### src/rtl/vga_timing_gen.sv
// VGA raster timing generator: pixel counters, delayed sync/blank outputs and
// frame-buffer swap arbitration aligned to vertical blanking entry.
module vga_timing_gen #(
  parameter int H_VISIBLE  = 800,
  parameter int H_FP       = 56,
  parameter int H_SYNC     = 120,
  parameter int H_BP       = 64,
  parameter int V_VISIBLE  = 600,
  parameter int V_FP       = 37,
  parameter int V_SYNC     = 6,
  parameter int V_BP       = 23,
  parameter bit HSYNC_POL  = 1'b1,
  parameter bit VSYNC_POL  = 1'b1,
  parameter int PIPE_DELAY = 2
) (
  input  logic       clk,
  input  logic       reset_n,
  input  logic       pix_en,
  output logic [9:0] pixel_x,
  output logic [9:0] pixel_y,
  output logic       hsync,
  output logic       vsync,
  output logic       active,
  output logic       frame_start,
  output logic       vblank,
  input  logic       swap_req,
  output logic       swap_ack,
  output logic       fb_sel
);

  localparam int H_TOTAL = H_VISIBLE + H_FP + H_SYNC + H_BP;
  localparam int V_TOTAL = V_VISIBLE + V_FP + V_SYNC + V_BP;

  localparam logic [10:0] H_LAST   = 11'(H_TOTAL - 1);
  localparam logic [10:0] H_VIS_L  = 11'(H_VISIBLE);
  localparam logic [10:0] HS_START = 11'(H_VISIBLE + H_FP);
  localparam logic [10:0] HS_END   = 11'(H_VISIBLE + H_FP + H_SYNC);
  localparam logic [9:0]  V_LAST   = 10'(V_TOTAL - 1);
  localparam logic [9:0]  V_VIS_L  = 10'(V_VISIBLE);
  localparam logic [9:0]  VS_START = 10'(V_VISIBLE + V_FP);
  localparam logic [9:0]  VS_END   = 10'(V_VISIBLE + V_FP + V_SYNC);

  localparam logic [2:0] RAW_IDLE = {~HSYNC_POL, ~VSYNC_POL, 1'b0};

  typedef enum logic [1:0] {SW_IDLE, SW_ARMED, SW_ACK} swap_state_t;

  logic [10:0] h_cnt, h_next;
  logic [9:0]  v_cnt, v_next;
  logic        vis_next;
  logic        vblank_entry;
  logic [2:0]  sync_out;
  swap_state_t swap_state;

  function automatic logic [2:0] raw_of(input logic [10:0] h, input logic [9:0] v);
    logic hs_win, vs_win, vis;
    hs_win = (h >= HS_START) && (h < HS_END);
    vs_win = (v >= VS_START) && (v < VS_END);
    vis    = (h < H_VIS_L) && (v < V_VIS_L);
    return {hs_win ? HSYNC_POL : ~HSYNC_POL, vs_win ? VSYNC_POL : ~VSYNC_POL, vis};
  endfunction

  always_comb begin
    h_next = h_cnt;
    v_next = v_cnt;
    if (pix_en) begin
      if (h_cnt == H_LAST) begin
        h_next = '0;
        v_next = (v_cnt == V_LAST) ? '0 : v_cnt + 10'd1;
      end else begin
        h_next = h_cnt + 11'd1;
      end
    end
  end

  assign vis_next     = (h_next < H_VIS_L) && (v_next < V_VIS_L);
  assign vblank_entry = pix_en && (h_next == '0) && (v_next == V_VIS_L);

  // Pixel coordinates are registered from the next counter value so they
  // always describe the counter position currently held.
  always_ff @(posedge clk or negedge reset_n) begin
    if (!reset_n) begin
      h_cnt       <= '0;
      v_cnt       <= '0;
      pixel_x     <= '0;
      pixel_y     <= '0;
      frame_start <= 1'b0;
      vblank      <= 1'b0;
    end else begin
      frame_start <= 1'b0;
      if (pix_en) begin
        h_cnt       <= h_next;
        v_cnt       <= v_next;
        pixel_x     <= vis_next ? h_next[9:0] : '0;
        pixel_y     <= vis_next ? v_next : '0;
        vblank      <= (v_next >= V_VIS_L);
        frame_start <= (h_next == '0) && (v_next == '0);
      end
    end
  end

  generate
    if (PIPE_DELAY == 0) begin : g_nodelay
      logic [2:0] out_q;
      always_ff @(posedge clk or negedge reset_n) begin
        if (!reset_n) out_q <= RAW_IDLE;
        else if (pix_en) out_q <= raw_of(h_next, v_next);
      end
      assign sync_out = out_q;
    end else begin : g_delay
      logic [2:0] pipe [PIPE_DELAY];
      // Stage 0 captures the position being left, so stage N lags by N+1 ticks
      // relative to the counter, i.e. PIPE_DELAY relative to raw(h_cnt).
      always_ff @(posedge clk or negedge reset_n) begin
        if (!reset_n) begin
          for (int i = 0; i < PIPE_DELAY; i++) pipe[i] <= RAW_IDLE;
        end else if (pix_en) begin
          pipe[0] <= raw_of(h_cnt, v_cnt);
          for (int i = 1; i < PIPE_DELAY; i++) pipe[i] <= pipe[i-1];
        end
      end
      assign sync_out = pipe[PIPE_DELAY-1];
    end
  endgenerate

  assign {hsync, vsync, active} = sync_out;

  // Swap is granted only on the edge that enters vertical blanking while the
  // request is still high; a dropped request abandons the pending swap.
  always_ff @(posedge clk or negedge reset_n) begin
    if (!reset_n) begin
      swap_state <= SW_IDLE;
      swap_ack   <= 1'b0;
      fb_sel     <= 1'b0;
    end else begin
      swap_ack <= 1'b0;
      case (swap_state)
        SW_IDLE: begin
          if (swap_req && vblank_entry) begin
            swap_state <= SW_ACK;
            swap_ack   <= 1'b1;
            fb_sel     <= ~fb_sel;
          end else if (swap_req) begin
            swap_state <= SW_ARMED;
          end
        end
        SW_ARMED: begin
          if (!swap_req) begin
            swap_state <= SW_IDLE;
          end else if (vblank_entry) begin
            swap_state <= SW_ACK;
            swap_ack   <= 1'b1;
            fb_sel     <= ~fb_sel;
          end
        end
        SW_ACK:  swap_state <= SW_IDLE;
        default: swap_state <= SW_IDLE;
      endcase
    end
  end

endmodule

### config.mk
export PLATFORM = ihp-sg13g2
export DESIGN_NAME = vga_timing_gen
export DESIGN_NICKNAME = d
export VERILOG_FILES = /design/src/rtl/vga_timing_gen.sv
export SDC_FILE = /design/constraint.sdc
export NUM_CORES = 1
export LEC_CHECK = 0
export BUFFER_PORTS_ARGS = -buffer_cell sg13g2_buf_4
export CAP_MARGIN = 10
export CORE_MARGIN = 22
export CORE_UTILIZATION = 40
export DETAILED_ROUTE_END_ITERATION = 10
export SLEW_MARGIN = 20
export SYNTH_ARGS = -nofsm -noshare
export SYNTH_HDL_FRONTEND = slang
export SYNTH_SLANG_ARGS = --single-unit
export TNS_END_PERCENT = 30
### constraint.sdc
create_clock -name clk -period 1.5 [get_ports clk]
set_input_delay 0.3 -clock clk [delete_from_list [all_inputs] [get_ports clk]]
set_output_delay 0.3 -clock clk [all_outputs]
set_load 0.05 [all_outputs]
Word-level counts from Yosys, hierarchy flattened
Cells that the tools add are included.
Widths: inputs -> output; s select.
{ "classes": {"n_eq_ne": 9, "magnitude_cmp": 9, "n_reduce_logical": 14, "n_addsub": 2, "bitwise_logic": 1, "mux": 23} }
{ "ops": {"columns": ["op", "count"], "rows": [
  ["$mux 10", 5],
  ["$lt 11x10->1 const B", 3],
  ["$lt 10x10->1 const B", 3],
  ["$mux 11", 2],
  ["$eq 10x10->1 const B", 2],
  ["$ge 10x10->1 const B", 2],
  ["$add 11x1->11 const B", 1],
  ["$eq 11x11->1 const B", 1],
  ["$ge 11x10->1 const B", 1],
  ["$logic_not 11->1", 1],
  ["$add 10x1->10 const B", 1],
  ["$logic_not 10->1", 1],
  ["$mux 1", 9],
  ["$logic_and 1x1->1", 8],
  ["$mux 2", 4],
  ["$ne 2x2->1 const B", 3],
  ["$ne 3x3->1 const B", 2],
  ["$pmux 1 s2", 2],
  ["$pmux 2 s2", 1],
  ["$reduce_and 4->1", 1],
  ["$eq 2x1->1 const B", 1],
  ["$logic_not 2->1", 1],
  ["$reduce_and 2->1", 1],
  ["$reduce_bool 2->1", 1],
  ["$not 1->1", 1]
]} }
{ "word_totals": {"regBits": 53, "inputBits": 4, "wordCells": 69, "out_inout_bits": 27} }

Depth between registers and ports, before layout
{ "depth": {"ltp_word": 9, "mapped_depth": 10, "depth_no_buf": 8} }

Worst setup path before layout
No wires, ideal clock.
{ "synth_path": {"path_kind": "register -> register", "startpoint": "register h_cnt[7]", "endpoint": "register pixel_y[4]", "t_required_ns": 1.372, "path_stages_with_launch": 9, "setup_slack_ns": -0.089, "arrival_time_ns": 1.460, "path_cell_list": "dfrbpq_1 > or3_2 > nor4_2 > nand4_1 > xnor2_1 > a221oi_1 > o21ai_1 > buf_4 > o21ai_1"} }
{ "synth_via": {"elab_chain_len": 6} }
{ "synth_rtl": {"columns": ["item", "line", "text"], "rows": [
  ["start, declared", "47", "logic [10:0] h_cnt, h_next;"],
  ["start signal, assigned", "91", "h_cnt <= h_next;"],
  ["$add 11x1->11 / $eq 11x11->1 (equally long branches)", "70, 66", null],
  ["$mux 11 / $mux 10 (equally long branches)", "66", "if (h_cnt == H_LAST) begin"],
  ["$mux 11 / $mux 10 (equally long branches)", "65", "if (pix_en) begin"],
  ["$lt 11x10->1 / $lt 10x10->1 (equally long branches)", "75", "assign vis_next = (h_next < H_VIS_L) && (v_next < V_VIS_L);"],
  ["$logic_and 1x1->1", "75", null],
  ["$mux 10 *", "94", "pixel_y <= vis_next ? v_next : '0;"],
  ["end signal, assigned", "94", null],
  ["end, declared", "20", "output logic [9:0] pixel_y,"]
]} }
Every way passes the cells marked *; elsewhere a longest branch is shown, timed or not.
A chain may end at the register's enable or synchronous reset.

Worst setup path in the final report
{ "layout_path": {"startpoint": "register h_cnt[5]", "endpoint": "register pixel_y[7]"} }
Same word-level chain as after synthesis.

==> flow_metrics.tcl <==
set metrics [dict create \
    max_cap_viol_count 0 \
    synth.distinct_cells 33 \
    clock_path_buffers 2 \
    end_kind "flop" \
    synth_area_leaders "dfrbpq_1, o21ai_1, nand2b_1, nand2_1, xnor2_1" \
    drv_slew 0 \
    die_w_um 152 \
    slowest_stage "a221oi_1" \
    leakagePower_nw 382 \
    boundaryPins 31 \
    arrival_ns 1.67 \
    synth_top_cell_by_area "dfrbpq_1" \
    rsz0062_at_grt "true" \
    first_pass_iters 4 \
    drv_fanout 0 \
    taps 0 \
    vias 2125 \
    htreeDepth 3 \
    cts.hold.buffers_added 0 \
    nets 372 \
    path_cells "or3_2, or4_1, buf_1, nor3_2, a22oi_1, a221oi_1, o21ai_1, buf_2, o21ai_1" \
    required_ns 1.61 \
    seqPwrFrac 0.655 \
    critPathLaunchType "flop" \
    fin_area_um2 5780 \
    path_max_fanout 4 \
    area_growth_pct 24.5 \
    synth.yosys.seq_area_share 0.549 \
    drt_iter0_markers 179 \
    intPower_mw 2.57 \
    stdcell_count 370 \
    p_switching_mw 0.728 \
    netlist.area_leader.share 0.549 \
    grt_max_degree 9 \
    crit_type "flop to flop" \
    cts_buffers 9 \
    fin_crit_sh 1.04 \
    wire_per_inst_um 22.9 \
    relSlewSlack 0.886 \
    final.min_clock_period_ns 1.56 \
    clk_pin_slew_ns 0.05 \
    min_path_type "input pin to asynchronous set/reset pin" \
    numPortBuffers 30 \
    overflow 0 \
    synth_warnings 1 \
    clock_sinks 52 \
    finalWorstSetupSlack_ns -0.0563 \
    place_inst 350 \
    start_util 0.408 \
    num_antenna_cells 0 \
    setup_viol 24 \
    ir_drop_mv 8.48 \
    reg2reg_setup_slack_ns -0.06 \
    grt_pass1_wl_mm 13.8 \
    status "finished, violations left" \
    p_comb_frac 0.188 \
    final_util 0.508 \
    root_buffer "buf_4" \
    max_stage_delay_ns 0.25 \
    worst_slew_pin_slew_ns 0.285 \
    cp_common_cell "o21ai_1" \
    finClkSkew_ns 0.00843 \
    vias_per_cell 5.74 \
    antenna_found_initial 0 \
    coreArea_um2 11400 \
    insertion_delay_ns 0.24 \
    fmax_mhz 643 \
    synth_flop_cell "dfrbpq_1" \
    grt_use_total 0.0530 \
    p_sw_frac 0.221 \
    worstReg2RegEnd "pixel_y[7]" \
    synthTopCellsByCount "dfrbpq_1, nand2_1, o21ai_1" \
    pwr-share-clk 0.158 \
    netlist_instances 255 \
    ys_seq_elements 52 \
    drive_gt1_frac 0.162 \
    dpl.hpwl_mm 6.85 \
    die_y_um 152 \
    syn_area_per_cell_um2 18.2 \
    rows 28 \
    reg2reg_depth 9 \
    drtAntennaViolNets 0 \
    syn_nets 259 \
    gp_congestion 0.528 \
    netlist_area_um2 4640 \
    routed_wl_mm 8.47 \
    drc 0 \
    grt_pass1_vias 2268 \
    die_area_um2 23000 \
    hold_violations 0 \
    p_per_area_nw_per_um2 571 \
    cts_tree "built" \
    rr_startpoint "h_cnt[5]" \
    violations "negative setup slack" \
    placed_area_um2 5530 \
    synth.most_common_cell "dfrbpq_1" \
]
## cell type report
| type | instances | area [um^2] |
|---|---|---|
| clock buffers | 9 | 131 |
| repair buffers | 112 | 1070 |
| fillers | 653 | 5600 |
| inverters | 11 | 59.9 |
| multi-input cells | 182 | 1940 |
| clock inverters | 4 | 21.8 |
| flip-flops and latches | 52 | 2550 |
## power by group through the flow
stage                     registers, mW  clock network, mW  logic, mW
final                              2.16              0.521      0.619
after global routing               2.17              0.583      0.672
after CTS                          2.16              0.535      0.628
after detailed placement           2.19                  0      0.621
after global placement             2.18                  0      0.614
after floorplan                    2.32                  0      0.282
## how the worst max path moves through the flow
stage | startpoint | endpoint | depth (start not counted)
6_report | h_cnt[5] | pixel_y[7] | 9
5_1_grt | h_cnt[5] | pixel_y[7] | 8
4_1_cts | h_cnt[5] | pixel_y[7] | 8
3_5_place_dp | pix_en | fb_sel | 8
3_3_place_gp | pix_en | fb_sel | 8
2_1_floorplan | pix_en | pixel_y[4] | 10
## flip-flops by register name (all words and copies together), names as in the netlist, 3 cells and up
register,count
pixel_y,10
sync_out,3
h_cnt,11
v_cnt,10
g_delay.pipe,3
pixel_x,10
## critical path, delay by kind of cell, from the launching register on
family / cells / cell delay, ns
AO/OA/AOI/OAI: 4 / 0.55
buffers and inverters: 2 / 0.21
flip-flops: 1 / 0.19
AND/OR/NAND/NOR: 3 / 0.49
## logic make-up (layout without fill, tap and decap cells)
kind of cell,Yosys count,count (layout),synth area share
mux,6,6,0.0235
buf+inv,21,136,0.0391
flops,52,52,0.549
simple gates,115,115,0.238
xor+xnor,20,20,0.0626
compound gates,41,41,0.0880
## metal layers
metal	vias up	global-route usage	wire, um
Metal1	1142	-	-
Metal2	961	0.132	4340
Metal3	22	0.0849	3940
Metal4	0	0.000990	195
Metal5	-	0	0
## layout by cell type, fill, tap and decap left out, types with 4 or more instances in the layout
| master | instances |
|---|---|
| nor3_1 | 4 |
| nor2b_1 | 6 |
| nand2b_1 | 23 |
| xor2_1 | 8 |
| xnor2_1 | 12 |
| nor2_1 | 8 |
| mux2_1 | 6 |
| and2_1 | 7 |
| nand3_1 | 8 |
| and4_1 | 5 |
| dfrbpq_1 | 50 |
| nand4_1 | 5 |
| and3_1 | 6 |
| nand2_1 | 23 |
| a221oi_1 | 4 |
| buf_4 | 39 |
| o21ai_1 | 24 |
| inv_1 | 15 |
| a21oi_1 | 8 |
| or2_1 | 4 |
| buf_2 | 6 |
| buf_1 | 74 |
## stage by stage
step | total power, mW | TNS (ns) | worst slack (ns) | hold slack (ns)
final | 3.30 | -0.714 | -0.0563 | 0.263
after global routing | 3.43 | -3.35 | -0.182 | 0.239
after CTS | 3.32 | -0.615 | -0.0542 | 0.251
after detailed placement | 2.81 | -2.96 | -0.158 | 0.274
after global placement | 2.80 | -2.44 | -0.145 | 0.269
after floorplan | 2.61 | -0.394 | -0.0379 | 0.267
## repair_timing
| item | CTS | global route |
|---|---|---|
| pin swaps | 14 | 6 |
| gates resized for setup | 3 | 4 |
| setup endpoints to repair | 25 | 26 |
| setup buffers | 4 | 3 |
Note: power is estimated with default switching activity, not from simulation.
